<file path="src/rtl/multicycle_control_unit.sv">
// Multi-cycle control unit for the 16-bit processor.
// Steps every instruction through FETCH/DECODE/EXEC/MEM/WB and drives the
// datapath control lines for each state. Memory accesses stall on mem_ready,
// illegal opcodes trap, and retired instructions are counted.
module multicycle_control_unit #(
  parameter int OPCODE_W  = 4,
  parameter int ALUOP_W   = 3,
  parameter int CNT_W     = 16,
  parameter bit TRAP_HALT = 1'b1
) (
  input  logic                clk,
  input  logic                reset,
  input  logic [OPCODE_W-1:0] opcode,
  input  logic                mem_ready,
  output logic                pc_write,
  output logic                pc_write_cond,
  output logic [1:0]          pc_src,
  output logic                ir_write,
  output logic                i_or_d,
  output logic                mem_read,
  output logic                mem_write,
  output logic                mem_to_reg,
  output logic                reg_dst,
  output logic                reg_write,
  output logic                alu_src_a,
  output logic [1:0]          alu_src_b,
  output logic [ALUOP_W-1:0]  alu_op,
  output logic                instr_done,
  output logic                illegal_op,
  output logic [CNT_W-1:0]    instr_count,
  output logic [2:0]          state
);

  // State codes double as the debug state output.
  typedef enum logic [2:0] {
    S_FETCH  = 3'd0,
    S_DECODE = 3'd1,
    S_EXEC   = 3'd2,
    S_MEM    = 3'd3,
    S_WB     = 3'd4,
    S_TRAP   = 3'd5
  } state_t;

  localparam logic [3:0] OP_AND = 4'd0;
  localparam logic [3:0] OP_OR  = 4'd1;
  localparam logic [3:0] OP_ADD = 4'd2;
  localparam logic [3:0] OP_SUB = 4'd6;
  localparam logic [3:0] OP_SLT = 4'd7;
  localparam logic [3:0] OP_LW  = 4'd8;
  localparam logic [3:0] OP_SW  = 4'd10;
  localparam logic [3:0] OP_BNE = 4'd14;
  localparam logic [3:0] OP_JMP = 4'd15;

  localparam logic [2:0] ALU_ADD = 3'b000;
  localparam logic [2:0] ALU_SUB = 3'b001;
  localparam logic [2:0] ALU_AND = 3'b010;
  localparam logic [2:0] ALU_OR  = 3'b011;
  localparam logic [2:0] ALU_SLT = 3'b100;

  localparam logic [1:0] PC_ALU    = 2'b00;
  localparam logic [1:0] PC_ALUOUT = 2'b01;
  localparam logic [1:0] PC_JUMP   = 2'b10;

  localparam logic [1:0] B_REG    = 2'b00;
  localparam logic [1:0] B_ONE    = 2'b01;
  localparam logic [1:0] B_IMM    = 2'b10;
  localparam logic [1:0] B_BRANCH = 2'b11;

  // Any set bit above the 4-bit opcode map makes the code illegal.
  function automatic logic upper_clear(input logic [OPCODE_W-1:0] op);
    return (op >> 4) == '0;
  endfunction

  function automatic logic is_rtype(input logic [OPCODE_W-1:0] op);
    logic [3:0] lo;
    lo = op[3:0];
    return upper_clear(op) &&
           (lo == OP_AND || lo == OP_OR || lo == OP_ADD ||
            lo == OP_SUB || lo == OP_SLT);
  endfunction

  function automatic logic is_op(input logic [OPCODE_W-1:0] op,
                                 input logic [3:0]          code);
    return upper_clear(op) && (op[3:0] == code);
  endfunction

  function automatic logic is_legal(input logic [OPCODE_W-1:0] op);
    return is_rtype(op) || is_op(op, OP_LW) || is_op(op, OP_SW) ||
           is_op(op, OP_BNE) || is_op(op, OP_JMP);
  endfunction

  // ALU function for R-type instructions; non R-type codes fall back to ADD.
  function automatic logic [2:0] rtype_alu(input logic [OPCODE_W-1:0] op);
    logic [2:0] code;
    case (op[3:0])
      OP_AND:  code = ALU_AND;
      OP_OR:   code = ALU_OR;
      OP_SUB:  code = ALU_SUB;
      OP_SLT:  code = ALU_SLT;
      default: code = ALU_ADD;
    endcase
    return code;
  endfunction

  state_t               state_q, state_d;
  logic [OPCODE_W-1:0]  opcode_q;
  logic [CNT_W-1:0]     count_q;

  // Enable outputs before the reset gate; reset must suppress every write.
  logic       pc_write_raw;
  logic       pc_write_cond_raw;
  logic       ir_write_raw;
  logic       mem_read_raw;
  logic       mem_write_raw;
  logic       reg_write_raw;
  logic       instr_done_raw;
  logic [2:0] alu_code;

  // Next-state selection; DECODE looks at the live opcode, later states at the latched one.
  always_comb begin
    state_d = S_FETCH;
    case (state_q)
      S_FETCH:  state_d = mem_ready ? S_DECODE : S_FETCH;
      S_DECODE: begin
        if (!is_legal(opcode))          state_d = S_TRAP;
        else if (is_op(opcode, OP_JMP)) state_d = S_FETCH;
        else                            state_d = S_EXEC;
      end
      S_EXEC: begin
        if (is_rtype(opcode_q))                                  state_d = S_WB;
        else if (is_op(opcode_q, OP_LW) || is_op(opcode_q, OP_SW)) state_d = S_MEM;
        else                                                     state_d = S_FETCH;
      end
      S_MEM: begin
        if (!mem_ready)                 state_d = S_MEM;
        else if (is_op(opcode_q, OP_LW)) state_d = S_WB;
        else                            state_d = S_FETCH;
      end
      S_WB:    state_d = S_FETCH;
      S_TRAP:  state_d = TRAP_HALT ? S_TRAP : S_FETCH;
      default: state_d = S_FETCH;
    endcase
  end

  // Per-state control decode; unlisted outputs stay at zero.
  always_comb begin
    pc_write_raw      = 1'b0;
    pc_write_cond_raw = 1'b0;
    pc_src            = PC_ALU;
    ir_write_raw      = 1'b0;
    i_or_d            = 1'b0;
    mem_read_raw      = 1'b0;
    mem_write_raw     = 1'b0;
    mem_to_reg        = 1'b0;
    reg_dst           = 1'b0;
    reg_write_raw     = 1'b0;
    alu_src_a         = 1'b0;
    alu_src_b         = B_REG;
    alu_code          = ALU_ADD;
    instr_done_raw    = 1'b0;
    illegal_op        = 1'b0;
    case (state_q)
      S_FETCH: begin
        mem_read_raw = 1'b1;
        alu_src_b    = B_ONE;
        ir_write_raw = mem_ready;
        pc_write_raw = mem_ready;
      end
      S_DECODE: begin
        alu_src_b = B_BRANCH;
        if (is_op(opcode, OP_JMP)) begin
          pc_write_raw   = 1'b1;
          pc_src         = PC_JUMP;
          instr_done_raw = 1'b1;
        end
      end
      S_EXEC: begin
        alu_src_a = 1'b1;
        if (is_rtype(opcode_q)) begin
          alu_code = rtype_alu(opcode_q);
        end else if (is_op(opcode_q, OP_BNE)) begin
          alu_code          = ALU_SUB;
          pc_write_cond_raw = 1'b1;
          pc_src            = PC_ALUOUT;
          instr_done_raw    = 1'b1;
        end else begin
          alu_src_b = B_IMM;
        end
      end
      S_MEM: begin
        i_or_d = 1'b1;
        if (is_op(opcode_q, OP_LW)) begin
          mem_read_raw = 1'b1;
        end else begin
          mem_write_raw  = 1'b1;
          instr_done_raw = mem_ready;
        end
      end
      S_WB: begin
        reg_write_raw  = 1'b1;
        instr_done_raw = 1'b1;
        if (is_op(opcode_q, OP_LW)) mem_to_reg = 1'b1;
        else                        reg_dst    = 1'b1;
      end
      S_TRAP:  illegal_op = 1'b1;
      default: ;
    endcase
  end

  // Gate all enables with reset so nothing is written while reset is held.
  always_comb begin
    pc_write      = pc_write_raw      & ~reset;
    pc_write_cond = pc_write_cond_raw & ~reset;
    ir_write      = ir_write_raw      & ~reset;
    mem_read      = mem_read_raw      & ~reset;
    mem_write     = mem_write_raw     & ~reset;
    reg_write     = reg_write_raw     & ~reset;
    instr_done    = instr_done_raw    & ~reset;
    alu_op        = ALUOP_W'(alu_code);
  end

  // State, latched opcode and retire counter.
  always_ff @(posedge clk) begin
    if (reset) begin
      state_q  <= S_FETCH;
      opcode_q <= '0;
      count_q  <= '0;
    end else begin
      state_q <= state_d;
      if (state_q == S_DECODE) opcode_q <= opcode;
      if (instr_done_raw)      count_q  <= count_q + CNT_W'(1);
    end
  end

  assign instr_count = count_q;
  assign state       = state_q;

endmodule

</file>
<file path="config.mk">
export PLATFORM = asap7
export DESIGN_NAME = multicycle_control_unit
export DESIGN_NICKNAME = d
export VERILOG_FILES = /design/src/rtl/multicycle_control_unit.sv
export SDC_FILE = /design/constraint.sdc
export NUM_CORES = 1
export LEC_CHECK = 0
export BUFFER_PORTS_ARGS = -buffer_cell BUFx2_ASAP7_75t_R
export CAP_MARGIN = 20
export CORE_MARGIN = 1.2
export CORE_UTILIZATION = 31
export CORNER = BC
export CTS_BUF_LIST = BUFx16f_ASAP7_75t_R
export CTS_CLUSTER_DIAMETER = 8
export CTS_CLUSTER_SIZE = 16
export DETAILED_ROUTE_END_ITERATION = 10
export GPL_ROUTABILITY_DRIVEN = 0
export PLACE_DENSITY_LB_ADDON = 0.12
export REMOVE_ABC_BUFFERS = 1
export SYNTH_ARGS = -nofsm -noshare
export SYNTH_HDL_FRONTEND = slang
export SYNTH_SLANG_ARGS = --single-unit
</file>
<file path="constraint.sdc">
# times in ps, capacitances in fF
create_clock -name clk -period 276 [get_ports clk]
set_clock_uncertainty 5 [all_clocks]
set_input_delay 27.6 -clock clk [delete_from_list [all_inputs] [get_ports clk]]
set_output_delay 27.6 -clock clk [all_outputs]
set_load 2 [all_outputs]
</file>
== Yosys cells after proc, flatten, opt, wreduce, memory -nomap -nowiden ==
Index checks and enable logic that the tools add are counted.

* Flip-flop bits (word level): 23
* Output and inout bits: 38

* Multiplexer cells: 37
* Bitwise logic cells: 8
* Eq/ne operators: 20
* Reductions and logical operators: 16
* $add $sub $neg: 1

{| class="wikitable"
|+ Operator list
! operator !! count
|-
| $eq 4x4->1 const B || 7
|-
| $mux 1 || 19
|-
| $mux 3 || 6
|-
| $add 16x1->16 const B || 1
|-
| $eq 4x3->1 const B || 4
|-
| $pmux 3 s5 || 1
|-
| $logic_or 1x1->1 || 13
|-
| $pmux 3 s4 || 1
|-
| $mux 2 || 5
|-
| $eq 4x1->1 const B || 2
|-
| $eq 4x2->1 const B || 2
|-
| $logic_not 4->1 || 2
|-
| $and 1x1->1 || 7
|-
| $eq 3x2->1 const B || 2
|-
| $eq 3x3->1 const B || 2
|-
| $pmux 2 s3 || 1
|-
| $pmux 1 s2 || 2
|-
| $pmux 1 s4 || 1
|-
| $pmux 2 s2 || 1
|-
| $eq 3x1->1 const B || 1
|-
| $logic_not 3->1 || 1
|-
| $not 1->1 || 1
|}

== Longest topological paths before layout ==
* Depth in word-level cells: 11
* Depth in mapped cells: 8

== Least setup slack after synthesis ==
No wires, ideal clock.

* Path type: register to register
* From: reg count_q[1] (netlist: instr_count[1])
* To: reg count_q[15] (netlist: instr_count[15])
* Arrival: 206.1 ps
* Buffers on the path: 1
* Period minus slack after synthesis: 226.0 ps
* Path slack: 50.0 ps
* Cell stages (with the launch flop): 8
* Setup time: 14.9 ps
* Data required time: 256.1 ps
* Path through: DFFHQNx1 OR5x1 BUFx3 OR4x1 OR5x1 AO21x2 XNOR2x1 AND2x4

* Longest elaborated chain between the ends: 1

{| class="wikitable"
|+ Ends and longest elaborated chain
! element !! line !! RTL
|-
| start, declared || 107 || <nowiki>logic [CNT_W-1:0] count_q;</nowiki>
|-
| start signal, assigned || 231 || <nowiki>if (instr_done_raw) count_q <= count_q + CNT_W'(1);</nowiki>
|-
| $add 16x1->16 || 231 ||
|}

Every way passes these cells.
A chain may end at the register's enable or synchronous reset.

== Worst setup path after layout ==
* From: reg state_q[1] (netlist: state[1])
* To: out instr_done

* Longest elaborated chain between the ends: 3

{| class="wikitable"
|+ Ends and longest elaborated chain
! element !! line !! RTL
|-
| start, declared || 105 || <nowiki>state_t state_q, state_d;</nowiki>
|-
| start signal, assigned || 229 || <nowiki>state_q <= state_d;</nowiki>
|-
| $eq 3x3->1 (tied with other cells) || 162 || <nowiki>case (state_q)</nowiki>
|-
| $pmux 1 s4 (*) || 162 ||
|-
| $and 1x1->1 (*) || 218 || <nowiki>instr_done = instr_done_raw & ~reset;</nowiki>
|-
| end, declared || 28 || <nowiki>output logic instr_done,</nowiki>
|}

Mark *: on every way between the ends. The rest lies on a longest branch, timed or not.

==> results.md <==
Die:
- Row generation in the floorplan step produced 29 rows.
- The starting utilization of the core area is roughly 33%.
- The core box area is approximately 64 um^2.
- During I/O placement, the number of pins put on the boundary was 45.
- The vertical extent of the die is ~11 um.
- The area of the die is about 110 um^2.
- In this run the horizontal extent of the chip is roughly 11 um.

STA:
- The transition time at the pin with the least slew margin is roughly 74 ps.
- Based on the critical path, the design can be clocked at up to approximately 3800 MHz.
- The total count of max-transition violations in the final report is 0.
- The final critical path takes up a little over nine tenths of the cycle.
- Headroom to the max-slew limit came out at between 70% and 80%.
- Setup repair after global routing left no endpoint under its margin.
- The count of final setup violators is 0.
- The total negative setup slack is 0 ps.
- The shortest clock period the worst path allows after layout is 262 ps.
- The final hold violation count was 0.

Worst hold path:
- The worst hold-check path type is in -> reg.

CTS:
- The number of buffers inserted during clock tree synthesis is 3.
- The TritonCTS clock tree is done.
- The total setup buffers inserted after CTS is 0.
- The clock edge transition at the registers on the reported setup and hold paths is slightly above 9 ps.
- The clock net in this run drives a total of 23 sinks.
- The number of buffers inserted by hold repair at cts is 0.
- The tree is rooted in a BUFx16f_ASAP7_75t_R.
- CTS built an H-tree with a depth of 1.
- The clock network latency to the later pin of the worst-skew pair is 30 ps.
- Post-CTS repair changed the size of 0 cells.
- Counting along the longest clock path gives a buffer depth of 2.

Setup path:
- Data on the critical path arrives at its endpoint at 230 ps.
- The element type at the critical path end is an output pin.
- The setup path with the least slack is of type reg -> out.
- At the worst endpoint, the required time is 243 ps.
- STA classifies the critical path startpoint as a flop.
- In this run the worst path has a maximum fanout of 13.

Synthesis:
- The top flip-flop cell by instance count after synthesis is DFFHQNx1_ASAP7_75t_R.
- The average instance in the mapped netlist occupies 0.116 um^2.
- The mapped netlist covers roughly 21 um^2.
- The top-area cell type share of the netlist area is 32.0%.
- Of all cell types, the one taking the most synthesized area is DFFHQNx1_ASAP7_75t_R.
- The number of distinct standard cells referenced by the synthesized netlist is 28.
- Sorting the synthesized cells by area gives the leading types as DFFHQNx1_ASAP7_75t_R 32%, AND2x2_ASAP7_75t_R 7.9%, AO21x1_ASAP7_75t_R 7.5%, AND3x1_ASAP7_75t_R 5.8%, INVx1_ASAP7_75t_R 5.8%.
- The share of the Yosys chip area taken by registers is around a third.
- For this run, the number of Yosys warnings is 1.
- After technology mapping, the gate count stands at between 150 and 200.
- The register bit count reported by yosys is 23.
- The share of flip-flops with an asynchronous set or reset is 0%.

Placed design:
- The total placed instance area is between 20 and 30 um^2.
- Port buffering added 44 buffers.
- The HPWL reported at the end of detailed placement is around 370 um.

Routing:
- Wire segments on M3 add up to ~220 um in the final route.
- The first TritonRoute pass finished after 4 iterations.
- The via count of the routed design is 1678.
- The routed design uses roughly 28 um of M4 wire.
- The total length of routed wires is around 460 um.
- In this run the remaining antenna-violating nets after routing total 0.
- The average wire per cell in the routed design is ~1.6 um.
- In the routed design, unresolved DRC markers number 0.
- The average vias per placed instance is between 5 and 6.
- The length of routed wiring on M2 is roughly 200 um.
- The number of violations reported at the end of detailed-routing iteration 0 is 12.

Power:
- In this run switching power makes up roughly a quarter of total power.
- For this design the total switching power over the nets is roughly 0.000094 W.
- The power density relative to cell area is between 10000 and 15000 nW/um^2.
- IR analysis of the VDD net gives a maximum drop of 5.74 mV.
- Internal power comes to about 0.00027 W.
- The combinational share of power is approximately a fifth.
- For this design the static power due to leakage is approximately 18 nW.
- The sequential group share of total power is between 30% and 40%.
- Per report_power, the clock group accounts for about 41% of the total.

Global routing:
- The global-route wire length before repair is between 700 and 800 um.
- Entering global routing, the biggest net connects 19 pins.
- The remaining global-route overflow is 0.
- Global routing used 5.05% of the available tracks across all layers.
- The number of global-route vias before repair was roughly 1600.

Run:
- The reported max-cap violation count is 0.

Cells and area:
- Summing all non-filler instances in the final layout gives an area of 26.5 um^2.
- The layout cell share with drive strength beyond 1 is around two fifths.
- The number of filler cells placed in the layout is roughly 350.
- The number of antenna cells inserted is 0.
- The final layout contains between 200 and 250 nets.
- The fraction of the core area covered by cells at the end of the flow is between 40% and 50%.
- The area overhead of the layout relative to synthesis is 26.6%.

Outcome:
- The flow ran to the end, and the final reports show no timing, DRC or antenna violations.
-- synth_stat cells, types with 2 or more instances --
cell	count
INVx1_ASAP7_75t_R	28
DFFHQNx1_ASAP7_75t_R	23
AND2x2_ASAP7_75t_R	19
AO21x1_ASAP7_75t_R	18
AND3x1_ASAP7_75t_R	14
OAI21x1_ASAP7_75t_R	8
OR3x1_ASAP7_75t_R	8
OR4x1_ASAP7_75t_R	7
BUFx2_ASAP7_75t_R	6
XNOR2x2_ASAP7_75t_R	6
NOR2x1_ASAP7_75t_R	5
OA21x2_ASAP7_75t_R	5
AND4x1_ASAP7_75t_R	4
BUFx3_ASAP7_75t_R	4
OA211x2_ASAP7_75t_R	4
AOI21x1_ASAP7_75t_R	3
NAND2x1_ASAP7_75t_R	3
OR5x1_ASAP7_75t_R	3
AND2x4_ASAP7_75t_R	2
AO32x1_ASAP7_75t_R	2
XNOR2x1_ASAP7_75t_R	2
-- logic make-up after synthesis --
| logic type | Yosys count | synth area share [%] |
|---|---|---|
| AOI/OAI and AO/OA | 43 | 21.3 |
| xor gates and xnor gates | 8 | 6.26 |
| buffers and inverters | 39 | 9.87 |
| DFF | 23 | 32.0 |
| and+or+nand+nor | 68 | 30.5 |
-- cells in the final DEF, fill, tap and decap left out, drive strengths merged --
cell	instances
BUF	52
INV	30
DFFHQN	23
AND2	21
AO21	19
AND3	15
OAI21	8
OR3	8
XNOR2	8
OR4	7
NOR2	5
OA21	5
AND4	4
OA211	4
NAND2	3
OR5	3
AOI21	3
AO32	2
NAND3	1
AOI211	1
AO22	1
OR2	1
-- per-stage QoR --
step | power (W) | cells | setup WS (ps) | hold WS, ps
after CTS | 0.000368 | 282 | 14.4 | 6.75
after global placement | 0.000219 | 278 | 49.4 | 38.6
after global routing | 0.000375 | 282 | 6.05 | 6.77
after floorplan | 0.000198 | 171 | 47.7 | 17.3
after detailed placement | 0.000218 | 278 | 47.5 | 38.7
final | 0.000365 | 282 | 13.7 | 7.31
-- final cells by class --
class	instances	area (um^2)	share of cell area, %
Multi-Input combinational cell	119	12.2	45.9
Sequential cell	23	6.71	25.3
Timing Repair Buffer	49	3.65	13.7
Tap cell	58	1.69	6.37
Inverter	29	1.28	4.84
Clock buffer	3	0.962	3.63
Clock inverter	1	0.0583	0.220
-- power by group through the flow --
stage | Sequential (W) | Clock (W) | Combinational, W
3_3_place_gp | 0.000145 | 0 | 0.0000740
4_1_cts | 0.000142 | 0.000153 | 0.0000738
2_1_floorplan | 0.000146 | 0 | 0.0000520
3_5_place_dp | 0.000145 | 0 | 0.0000736
6_report | 0.000142 | 0.000150 | 0.0000730
5_1_grt | 0.000142 | 0.000156 | 0.0000768
-- routing by layer --
metal | up-vias | GRT usage (%) | part of all wire, %
M7 | - | 0 | 0
M6 | 0 | 0 | 0
M5 | 0 | 1.53 | 3.7
M4 | 32 | 1.77 | 6.1
M3 | 86 | 9.92 | 47
M2 | 866 | 11.3 | 43
M1 | 694 | - | -
-- final timing paths --
| kind | slack, ps | startpoint | end | cells after the start |
|---|---|---|---|---|
| setup / recovery | 14 | state[1] | instr_done | 6 |
| hold / removal | 7 | reset | instr_count[11] | 2 |
| setup reg to reg | 50 | state[1] | instr_count[0] | 6 |
| hold reg to reg | 43 | instr_count[14] | instr_count[14] | 2 |
-- flip-flops by register name, summed over array words and instances, names as in the netlist --
| signal | flops |
|---|---|
| instr_count | 16 |
| opcode_q | 4 |
| state | 3 |
-- worst max-delay path, stage by stage (launching register included) --
cell,delay (ps)
DFFHQNx1_ASAP7_75t_R,50
INVx1_ASAP7_75t_R,17
AND3x1_ASAP7_75t_R,35
NAND3x1_ASAP7_75t_R,33
AND2x2_ASAP7_75t_R,37
NOR2x1_ASAP7_75t_R,9
BUFx2_ASAP7_75t_R,16
No activity file was read; power rests on OpenSTA's default activity.
